File: src/rtl/cla16bit_with_lcu.sv
// 16-bit two-level carry-lookahead adder: four 4-bit lookahead slices feed a
// flattened lookahead carry unit; every result is registered on one clock.

// 4-bit lookahead slice: internal carries come straight from the group
// carry-in, and the slice exports its group propagate/generate to the LCU.
module Cla4Slice (
  input  logic [3:0] a_i,
  input  logic [3:0] b_i,
  input  logic       cin_i,
  output logic [3:0] sum_o,
  output logic       grpP_o,
  output logic       grpG_o
);

  logic [3:0] bitP;
  logic [3:0] bitG;
  logic [3:0] bitCin;

  // XOR propagate keeps a 1+1 bit as a pure generate.
  assign bitP = a_i ^ b_i;
  assign bitG = a_i & b_i;

  assign bitCin[0] = cin_i;
  assign bitCin[1] = bitG[0] | (bitP[0] & cin_i);
  assign bitCin[2] = bitG[1] | (bitP[1] & bitG[0]) | (bitP[1] & bitP[0] & cin_i);
  assign bitCin[3] = bitG[2] | (bitP[2] & bitG[1]) | (bitP[2] & bitP[1] & bitG[0])
                   | (bitP[2] & bitP[1] & bitP[0] & cin_i);

  assign sum_o  = bitP ^ bitCin;
  assign grpP_o = &bitP;
  assign grpG_o = bitG[3] | (bitP[3] & bitG[2]) | (bitP[3] & bitP[2] & bitG[1])
                | (bitP[3] & bitP[2] & bitP[1] & bitG[0]);

endmodule

// Second-level lookahead carry unit: each group carry is a flat sum of
// products over the group P/G terms, so no carry ripples between groups.
module Lcu4 (
  input  logic [3:0] grpP_i,
  input  logic [3:0] grpG_i,
  input  logic       cin_i,
  output logic [3:0] carry_o,
  output logic       blkP_o,
  output logic       blkG_o
);

  assign carry_o[0] = grpG_i[0] | (grpP_i[0] & cin_i);
  assign carry_o[1] = grpG_i[1] | (grpP_i[1] & grpG_i[0]) | (grpP_i[1] & grpP_i[0] & cin_i);
  assign carry_o[2] = grpG_i[2] | (grpP_i[2] & grpG_i[1]) | (grpP_i[2] & grpP_i[1] & grpG_i[0])
                    | (grpP_i[2] & grpP_i[1] & grpP_i[0] & cin_i);
  assign carry_o[3] = grpG_i[3] | (grpP_i[3] & grpG_i[2]) | (grpP_i[3] & grpP_i[2] & grpG_i[1])
                    | (grpP_i[3] & grpP_i[2] & grpP_i[1] & grpG_i[0])
                    | (grpP_i[3] & grpP_i[2] & grpP_i[1] & grpP_i[0] & cin_i);

  assign blkP_o = &grpP_i;
  assign blkG_o = grpG_i[3] | (grpP_i[3] & grpG_i[2]) | (grpP_i[3] & grpP_i[2] & grpG_i[1])
                | (grpP_i[3] & grpP_i[2] & grpP_i[1] & grpG_i[0]);

endmodule

module cla16bit_with_lcu (
  input  logic        clk,
  input  logic        rst_n,
  input  logic [15:0] a,
  input  logic [15:0] b,
  input  logic        cin,
  output logic [15:0] sum,
  output logic [3:0]  carry,
  output logic        p,
  output logic        g,
  output logic        cout
);

  logic [3:0]  grpP;
  logic [3:0]  grpG;
  logic [3:0]  grpCin;
  logic [3:0]  carry_d;
  logic [15:0] sum_d;
  logic        p_d;
  logic        g_d;

  logic [15:0] sum_q;
  logic [3:0]  carry_q;
  logic        p_q;
  logic        g_q;
  logic        cout_q;

  // Group 0 takes the external carry-in; higher groups take the LCU carries.
  assign grpCin = {carry_d[2:0], cin};

  for (genvar k = 0; k < 4; k++) begin : gSlice
    Cla4Slice uSlice (
      .a_i    (a[4*k +: 4]),
      .b_i    (b[4*k +: 4]),
      .cin_i  (grpCin[k]),
      .sum_o  (sum_d[4*k +: 4]),
      .grpP_o (grpP[k]),
      .grpG_o (grpG[k])
    );
  end

  Lcu4 uLcu (
    .grpP_i  (grpP),
    .grpG_i  (grpG),
    .cin_i   (cin),
    .carry_o (carry_d),
    .blkP_o  (p_d),
    .blkG_o  (g_d)
  );

  // Capture all results together; reset clears them without a clock edge.
  always_ff @(posedge clk or negedge rst_n) begin
    if (!rst_n) begin
      sum_q   <= '0;
      carry_q <= '0;
      p_q     <= 1'b0;
      g_q     <= 1'b0;
      cout_q  <= 1'b0;
    end else begin
      sum_q   <= sum_d;
      carry_q <= carry_d;
      p_q     <= p_d;
      g_q     <= g_d;
      cout_q  <= carry_d[3];
    end
  end

  assign sum   = sum_q;
  assign carry = carry_q;
  assign p     = p_q;
  assign g     = g_q;
  assign cout  = cout_q;

endmodule

File: config.mk
export PLATFORM = ihp-sg13g2
export DESIGN_NAME = cla16bit_with_lcu
export DESIGN_NICKNAME = d
export VERILOG_FILES = /design/src/rtl/cla16bit_with_lcu.sv
export SDC_FILE = /design/constraint.sdc
export NUM_CORES = 1
export LEC_CHECK = 0
export BUFFER_PORTS_ARGS = -buffer_cell sg13g2_buf_2
export CAP_MARGIN = 15
export CELL_PAD_IN_SITES_DETAIL_PLACEMENT = 1
export CELL_PAD_IN_SITES_GLOBAL_PLACEMENT = 1
export CORE_MARGIN = 25
export CORE_UTILIZATION = 42
export DETAILED_ROUTE_END_ITERATION = 8
export HOLD_SLACK_MARGIN = 0.1
export PLACE_DENSITY_LB_ADDON = 0.1
export SETUP_SLACK_MARGIN = 0.1
export SYNTH_ARGS = -nofsm -noshare
export SYNTH_HDL_FRONTEND = slang
export SYNTH_SLANG_ARGS = --single-unit
File: constraint.sdc
create_clock -name clk -period 3.3 [get_ports clk]
set_input_delay 0.33 -clock clk [delete_from_list [all_inputs] [get_ports clk]]
set_output_delay 0.33 -clock clk [all_outputs]
set_load 0.05 [all_outputs]
==> qor.yml, run 1 <==
crit_path_end_kind: "flop"
grt_usage_pct: 4.950
worstPathArrival_ps: 1640
synth_area_leaders: "dfrbpq_1, xnor2_1, xor2_1, o21ai_1, a21oi_1"
grt_pass1_vias: 1434
total_power_uw: 769.6
regArea_mm2: 0.001078
detailedRoute.firstIterationViolations: 71
core_mm2: 0.005951
finalSetupTns_ps: 0
hold_viol_final: 0
layout_commonest_cell: "buf_2"
syn_nets: 207
critical_path_class: "in2reg"
place_area_mm2: 0.003170
fillCellCount: 433
port_buffers: 57
grt_max_degree: 9
cp-startpoint: "b[4]"
firstDrtPassIters: 4
yosys_warnings: 1
p_per_area_mw_per_mm2: 236.6
relSlewSlack_pct: 89.56
syn_to_final_growth_pct: 22.56
clock_path_buffers: 2
holdCritPathClass: "in2reg"
antenna_found_initial: 0
dieWidth_um: 129.5
dp_hpwl_mm: 5.159
clkSinkCount: 22
row_count: 20
run_status: "complete, no violations"
yosysUniqueCellTypes: 29
cts_tree: "done"
postCtsSetupBuffers: 0
nets: 272
ctsResizeCount: 0
final_area_mm2: 0.003253
max-cap-violations: 0
viasPerCell: 5.743
cp.required_ps: 3370
die_h_um: 129.5
grt_pass1_wl_mm: 9.093
antenna_cells: 0
p_leak_uw: 0.1612
ir_drop_uv: 1868
final_core_util_pct: 54.66
slew_violations: 0
ys_seq_area_share_pct: 40.60
cp-endpoint: "sum[9]$_DFF_PN0_"
synth_area_mm2: 0.002654
die_area_mm2: 0.01677
num_vias: 1361
ios: 58
yosysTopAreaCellShare_pct: 40.60
layout-drive-gt1-share_pct: 28.27
yosys.area.top_type: "dfrbpq_1"
max_freq_mhz: 636.8
drv_fanout: 0
overflow: 0
hp-start: "cin"
clockRootBuffer: "buf_4"
cp-start-kind: "input port"
syn-instance-count: 172
drc_errors: 0
worst_pin_slew_ps: 261.8
finalSetupViolCount: 0
path_max_fanout: 7
rsz0062_at_grt: "false"
cts_hold_buf: 0
detail_route.wl_per_cell_um: 25.07
final.period_utilization_pct: 47.58
nWellTaps: 0
ys_ff_latch: 22
cts_made_buffers: 5
postSynthAreaPerCell_um2: 15.43
cts-htree-levels: 2
final_cell_mix: "buf_2, dfrbpq_1, o21ai_1, xnor2_1"
antenna_violating_nets_post_route: 0
initial_core_util_pct: 44.60
ys.flop_type: "dfrbpq_1"
clk_pin_slew_ps: 40
period_minus_slack_ps: 1570
finalWeightedCongestion: 0.5027
routed_wirelength_mm: 5.942
multi_input_area_mm2: 0.001491
-- per-stage QoR --
step	setup slack, ps	hold WS [ps]	instances
2_1_floorplan	1946	413.6	172
3_3_place_gp	1620	509.7	230
3_5_place_dp	1527	510.7	230
4_1_cts	1729	310.6	237
5_1_grt	1575	311.7	237
6_report	1730	314.7	237
-- synthesized netlist by cell type (all sizes together), types with 4 or more instances --
cell,count
a221oi,7
nand2b,10
nor3,4
nand2,14
dfrbpq,22
xnor2,17
nor2,10
a21o,8
nand3,6
xor2,14
nor4,4
o21ai,18
a21oi,14
inv,10
-- worst max-delay path, cell delays in order --
cell and delay [ps]:
buf_2 90, xor2_1 150, nand4_1 270, o21ai_1 290, buf_1 210, a21o_1 140, o21ai_1 60, xnor2_1 90
-- state kept, by name, indices dropped and copies added, names as in the netlist --
name / count
g: 1
sum: 16
p: 1
carry: 4
-- logic make-up (layout without fill, tap and decap cells) --
group,after synthesis,in the layout,synth area share [%]
flip-flops,22,22,40.60
buffers and inverters,13,78,3.213
XOR/XNOR,31,31,16.95
AO/OA/AOI/OAI,48,48,19.21
AND/OR/NAND/NOR,58,58,20.03
-- final cells by class --
type	count	area share, %
inverter	10	1.673
clock buffer	5	2.231
multi-input combinational	137	45.85
sequential	22	33.13
clock inverter	2	0.3346
timing repair buffer	61	16.79
-- worst min path at each step --
stage / slack [ps] / end / cells after the start
after floorplan: 410 / sum[0]$_DFF_PN0_ / 1
after global placement: 510 / sum[0]$_DFF_PN0_ / 2
after detailed placement: 510 / sum[0]$_DFF_PN0_ / 2
after CTS: 310 / sum[0]$_DFF_PN0_ / 2
after global routing: 310 / sum[0]$_DFF_PN0_ / 2
final: 310 / sum[0]$_DFF_PN0_ / 2
-- where the power goes --
part	switching (uW)	internal [uW]
combinational	158	76.7
clock	55.3	57.5
sequential	6.99	414
total	221	549
-- metal layers --
layer	GRT usage, %	part of all wire [%]	routed length, um
Metal2	12.89	57	3372
Metal3	7.369	42	2468
Metal4	0.2271	1.7	101
Metal5	0	0	0
Note: power is estimated with default switching activity, not from simulation.
==> run 2, diff against run 1 <==
CORE_UTILIZATION = 39   (was 42)
clock period = 1.61 ns   (was 3.3 ns; I/O delays follow)
==> run 2 against run 1 <==
Setup slack got worse by 1400 ps. Via count up 1.2%. Sequential cell count stayed put. Clock power is 110% higher. Critical path type unchanged. Critical endpoint is now sum[11]$_DFF_PN0_.
==> qor.yml, run 2 (synthesis results as in run 1) <==
final_cell_mix: "buf_2, dfrbpq_1, o21ai_1, xnor2_1"
row_count: 21  # +5.0%
p_per_area_mw_per_mm2: 483.9  # +100%
grt_usage_pct: 4.734  # -0.22 points
antenna_cells: 0  # unchanged
grt_max_degree: 9  # unchanged
finalWeightedCongestion: 0.5149  # +2.4%
timing.final.ws_setup_ps: 316.8  # -1413 ps
antenna_found_initial: 0  # unchanged
switching_power_uw: 457.8  # +110%
max_freq_mhz: 773.3
die_area_mm2: 0.01756  # +4.7%
die_h_um: 132.5  # +2.3%
cp-start-kind: "input port"
p_comb_share_pct: 30.7  # about the same
nWellTaps: 0  # unchanged
worst_pin_slew_ps: 281.4  # +19.52 ps
cp.required_ps: 1650  # -1720 ps
intPower_uw: 1127  # +110%
clockRootBuffer: "buf_4"
antenna_violating_nets_post_route: 0  # unchanged
grt_pass1_wl_mm: 9.417  # +3.6%
cts_hold_buf: 0  # unchanged
overflow: 0  # unchanged
slew_violations: 0  # unchanged
finalSetupTns_ps: 0  # unchanged
drc_errors: 0  # unchanged
dieWidth_um: 132.5  # +2.3%
nets: 275  # +1.1%
relSlewSlack_pct: 88.78  # -0.78 points
ctsResizeCount: 0  # unchanged
viasPerCell: 5.742  # about the same
total_power_uw: 1585  # +110%
p_leak_uw: 0.1928  # +20%
period_minus_slack_ps: 1293
detail_route.wl_per_cell_um: 25.36  # +1.1%
path_max_fanout: 8  # +1
clock_path_buffers: 2  # unchanged
syn_to_final_growth_pct: 23.38
max-cap-violations: 0  # unchanged
layout-drive-gt1-share_pct: 27.92  # -0.35 points
firstDrtPassIters: 6  # +2
hold_slack_ps: 142.4  # -172.3 ps
dp_hpwl_mm: 5.232  # +1.4%
finalSetupViolCount: 0  # unchanged
holdCritPathClass: "in2reg"
ir_drop_uv: 4289  # +130%
detailedRoute.firstIterationViolations: 61  # -14%
critical_path_class: "in2reg"
clkSinkCount: 22  # unchanged
grt_pass1_vias: 1480  # +3.2%
seq_power_share_pct: 54.6  # -0.2 points
clockPowerShare_pct: 14.7  # about the same
routed_wirelength_mm: 6.086  # +2.4%
final.period_utilization_pct: 80.32
port_buffers: 57  # unchanged
initial_core_util_pct: 40.98  # -3.6 points
ios: 58  # unchanged
run_status: "complete, no violations"
rsz0062_at_grt: "false"
layout_commonest_cell: "buf_2"
cts-htree-levels: 2  # unchanged
largest_reg_flops: 16  # unchanged
postCtsSetupBuffers: 0  # unchanged
drv_fanout: 0  # unchanged
post-place-ws_ps: 115.5  # -1411 ps
crit_path_end_kind: "flop"
cts_tree: "done"
clk_pin_slew_ps: 40  # about the same
swShare_pct: 28.89  # +0.21 points
core_mm2: 0.006477  # +8.8%
cts_made_buffers: 5  # unchanged
worstPathArrival_ps: 1340  # -300 ps
num_vias: 1378  # +1.2%
hold_viol_final: 0  # unchanged
==> run 2: changes by cell type in the layout (fill, tap and decap cells not counted) <==
cell   change
buf_1      +3
==> run 2: worst paths after layout <==
path / start / to / slack, ps / depth (start not counted)
min in group asynchronous: rst_n / p$_DFF_PN0_ / 210 / 1
max in group asynchronous: rst_n / sum[3]$_DFF_PN0_ / 1110 / 2
hold / removal: cin / sum[0]$_DFF_PN0_ / 140 / 2
setup / recovery: a[2] / sum[11]$_DFF_PN0_ / 320 / 9
==> run 2: critical path, stage by stage <==
cell     delay [ps]
buf_2            90
xnor2_1         180
nor3_2          180
a21oi_2         120
o21ai_1         100
buf_1           180
buf_1           120
nor4_1           60
nor4_1          160
==> run 2: layout make-up <==
class | instances | area [um^2]
clock inverters | 2 | 10.89
clock buffers | 5 | 72.58
repair buffers | 64 | 567.9
inverters | 10 | 54.43
fillers | 468 | 3202
multi-input cells | 137 | 1491
flip-flops and latches | 22 | 1078
==> run 2: power groups by stage <==
stage	combinational [uW]	sequential [uW]	clock, uW
after global placement	483	872	0
final	486	865	233
after CTS	494	866	245
after floorplan	156	1030	0
after global routing	524	869	266
after detailed placement	492	873	0
==> run 2: metal layers <==
layer	up-vias	wire length (um)	part of all wire (%)	track usage [%]
Metal1	750	-	-	-
Metal2	612	3572	59	12.61
Metal3	16	2457	40	6.988
Metal4	0	55	0.90	0
Metal5	-	0	0	0
==> run 2: per-stage QoR <==
step	area, um^2	cells	util [%]
global placement	3192	233	49.27
global route	3275	240	50.56
CTS	3275	240	50.56
detailed placement	3192	233	49.27
floorplan	2654	172	-
finish	3275	240	50.56
==> run 3, diff against run 2 <==
CORE_UTILIZATION = 35   (was 39)
clock period = 1.07 ns   (was 1.61 ns; I/O delays follow)
==> run 3 against run 2 <==
Critical path depth rose by 5. Sequential share of layout area down 7.0 points. Non-clock buffer count increased by 73. Via count is 22% higher. Utilization is 7.3 points higher. Global-route usage increased by 0.68 points. Power grew 62%.
==> qor.yml, run 3 (synthesis results as in run 1) <==
initial_core_util_pct: 36.94  # -4.0 points
antenna_found_initial: 0  # unchanged
row_count: 22  # +4.8%
antenna_cells: 0  # unchanged
port_buffers: 57  # unchanged
clockPowerShare_pct: 13.9  # -0.8 points
hold_depth: 3  # +1
critPathTopFamily: "buffers and inverters"
regArea_mm2: 0.001078  # unchanged
cts-htree-levels: 2  # unchanged
hp-start: "cin"
nWellTaps: 0  # unchanged
core_mm2: 0.007185  # +11%
worst_pin_slew_ps: 166.0  # -115.4 ps
dieWidth_um: 137.1  # +3.5%
path_max_fanout: 4  # -4
grt_pass1_wl_mm: 11.73  # +25%
seq_power_share_pct: 50.8  # -3.8 points
critPathMaxStageDelay_ps: 100  # -80 ps
dp_hpwl_mm: 5.728  # +9.5%
final.period_utilization_pct: 94.73
die_area_mm2: 0.01879  # +7.0%
rsz0062_at_grt: "true"
worstPathArrival_ps: 1090  # -250 ps
relSlewSlack_pct: 93.38  # +4.6 points
nets: 348  # +27%
syn_to_final_growth_pct: 56.73
overflow: 0  # unchanged
grt_pass1_vias: 1766  # +19%
ir_drop_uv: 5415  # +26%
grt_max_degree: 9  # unchanged
slew_violations: 0  # unchanged
max-cap-violations: 0  # unchanged
max_freq_mhz: 986.6
finalWeightedCongestion: 0.5021  # -2.5%
fillCellCount: 506  # +8.1%
post-place-ws_ps: -190.5  # -306.1 ps
intPower_uw: 1822  # +62%
critical_path_class: "in2reg"
finalSetupTns_ps: 0  # unchanged
clock_path_buffers: 2  # unchanged
cp.required_ps: 1140  # -510 ps
routed_wirelength_mm: 7.608  # +25%
period_minus_slack_ps: 1014
viasPerCell: 5.380  # -6.3%
ios: 58  # unchanged
final_core_util_pct: 57.90  # +7.3 points
firstDrtPassIters: 4  # -2
switching_power_uw: 739.3  # +61%
run_status: "complete, no violations"
path_buf_inv: 12  # +9
largest_reg_flops: 16  # unchanged
finalSetupViolCount: 0  # unchanged
clkSinkCount: 22  # unchanged
layout-drive-gt1-share_pct: 28.43  # +0.52 points
p_leak_uw: 0.1882  # -2.4%
cts_hold_buf: 0  # unchanged
crit_path_frequent_cell: "buf_1"
die_h_um: 137.1  # +3.5%
clk_pin_slew_ps: 50  # about the same
multi_input_area_mm2: 0.001508  # +1.1%
cp-start-kind: "input port"
cts_made_buffers: 5  # unchanged
timing.final.ws_setup_ps: 56.38  # -260.4 ps
swShare_pct: 28.86  # -0.034 points
crit_slowest_cell: "xor2_1"
drv_fanout: 0  # unchanged
final_cell_mix: "buf_1, buf_2, dfrbpq_1, o21ai_1, xnor2_1"
worstPathCellList: "buf_16, xor2_1, buf_1, buf_1, buf_1, buf_1, buf_2, buf_1, buf_1, buf_2, buf_2, buf_1, buf_2, xnor2_1"
grt_usage_pct: 5.411  # +0.68 points
holdCritPathClass: "in2reg"
total_power_uw: 2562  # +62%
hold_viol_final: 0  # unchanged
num_vias: 1684  # +22%
hold_end: "sum[0]$_DFF_PN0_"
clockRootBuffer: "buf_4"
drc_errors: 0  # unchanged
detailedRoute.firstIterationViolations: 119  # +95%
crit_path_end_kind: "flop"
detail_route.wl_per_cell_um: 24.31  # -4.1%
cts_tree: "done"
p_per_area_mw_per_mm2: 615.8  # +27%
p_comb_share_pct: 35.3  # +4.6 points
antenna_violating_nets_post_route: 0  # unchanged
layout_commonest_cell: "buf_1"
==> run 3: timing repair <==
| item | CTS | global route |
|---|---|---|
| hold endpoints to repair | 0 | 0 |
| cloned | 0 | 0 |
| pin swaps | 17 | 15 |
| setup buffers | 21 | 7 |
| gates resized for setup | 18 | 14 |
| setup endpoints to repair | 9 | 15 |
==> run 3: worst max-delay path by stage <==
stage | start | to | slack (ps) | cells past startpoint
finish | a[4] | sum[4]$_DFF_PN0_ | 60 | 14
global route | a[4] | sum[15]$_DFF_PN0_ | -60 | 10
CTS | cin | sum[15]$_DFF_PN0_ | 70 | 9
detailed placement | b[5] | sum[10]$_DFF_PN0_ | -190 | 8
global placement | b[4] | sum[11]$_DFF_PN0_ | -150 | 9
floorplan | a[5] | sum[15]$_DFF_PN0_ | -60 | 7
==> run 3: final cells by class <==
cell class | count | share of cell area (%)
clock buffer | 5 | 1.744
clock inverter | 2 | 0.2617
inverter | 10 | 1.396
multi-input combinational | 137 | 36.24
sequential | 22 | 25.90
timing repair buffer | 137 | 34.45
==> run 3: worst min-delay path, stage by stage <==
cell and delay [ps]:
buf_16 50, buf_1 80, xnor2_1 70
==> run 3: through the flow <==
step / cells / area, um^2 / hold slack (ps)
2_1_floorplan: 172 / 2678 / 190.6
5_1_grt: 313 / 4160 / 163.6
3_3_place_gp: 278 / 3536 / 356.1
3_5_place_dp: 278 / 3536 / 360.0
6_report: 313 / 4160 / 149.1
4_1_cts: 306 / 4010 / 143.9
==> run 3: power groups by stage <==
stage,Clock (uW),Combinational (uW),Sequential (uW)
2_1_floorplan,0,239,1560
5_1_grt,400,976,1310
3_5_place_dp,0,799,1310
6_report,356,905,1300
3_3_place_gp,0,782,1310
4_1_cts,370,871,1300
==> run 3: layer usage <==
layer   wire [um]  global-route usage [%]
Metal2       4593                   14.75
Metal3       2827                   7.440
Metal4        187                  0.3305
Metal5          0                       0
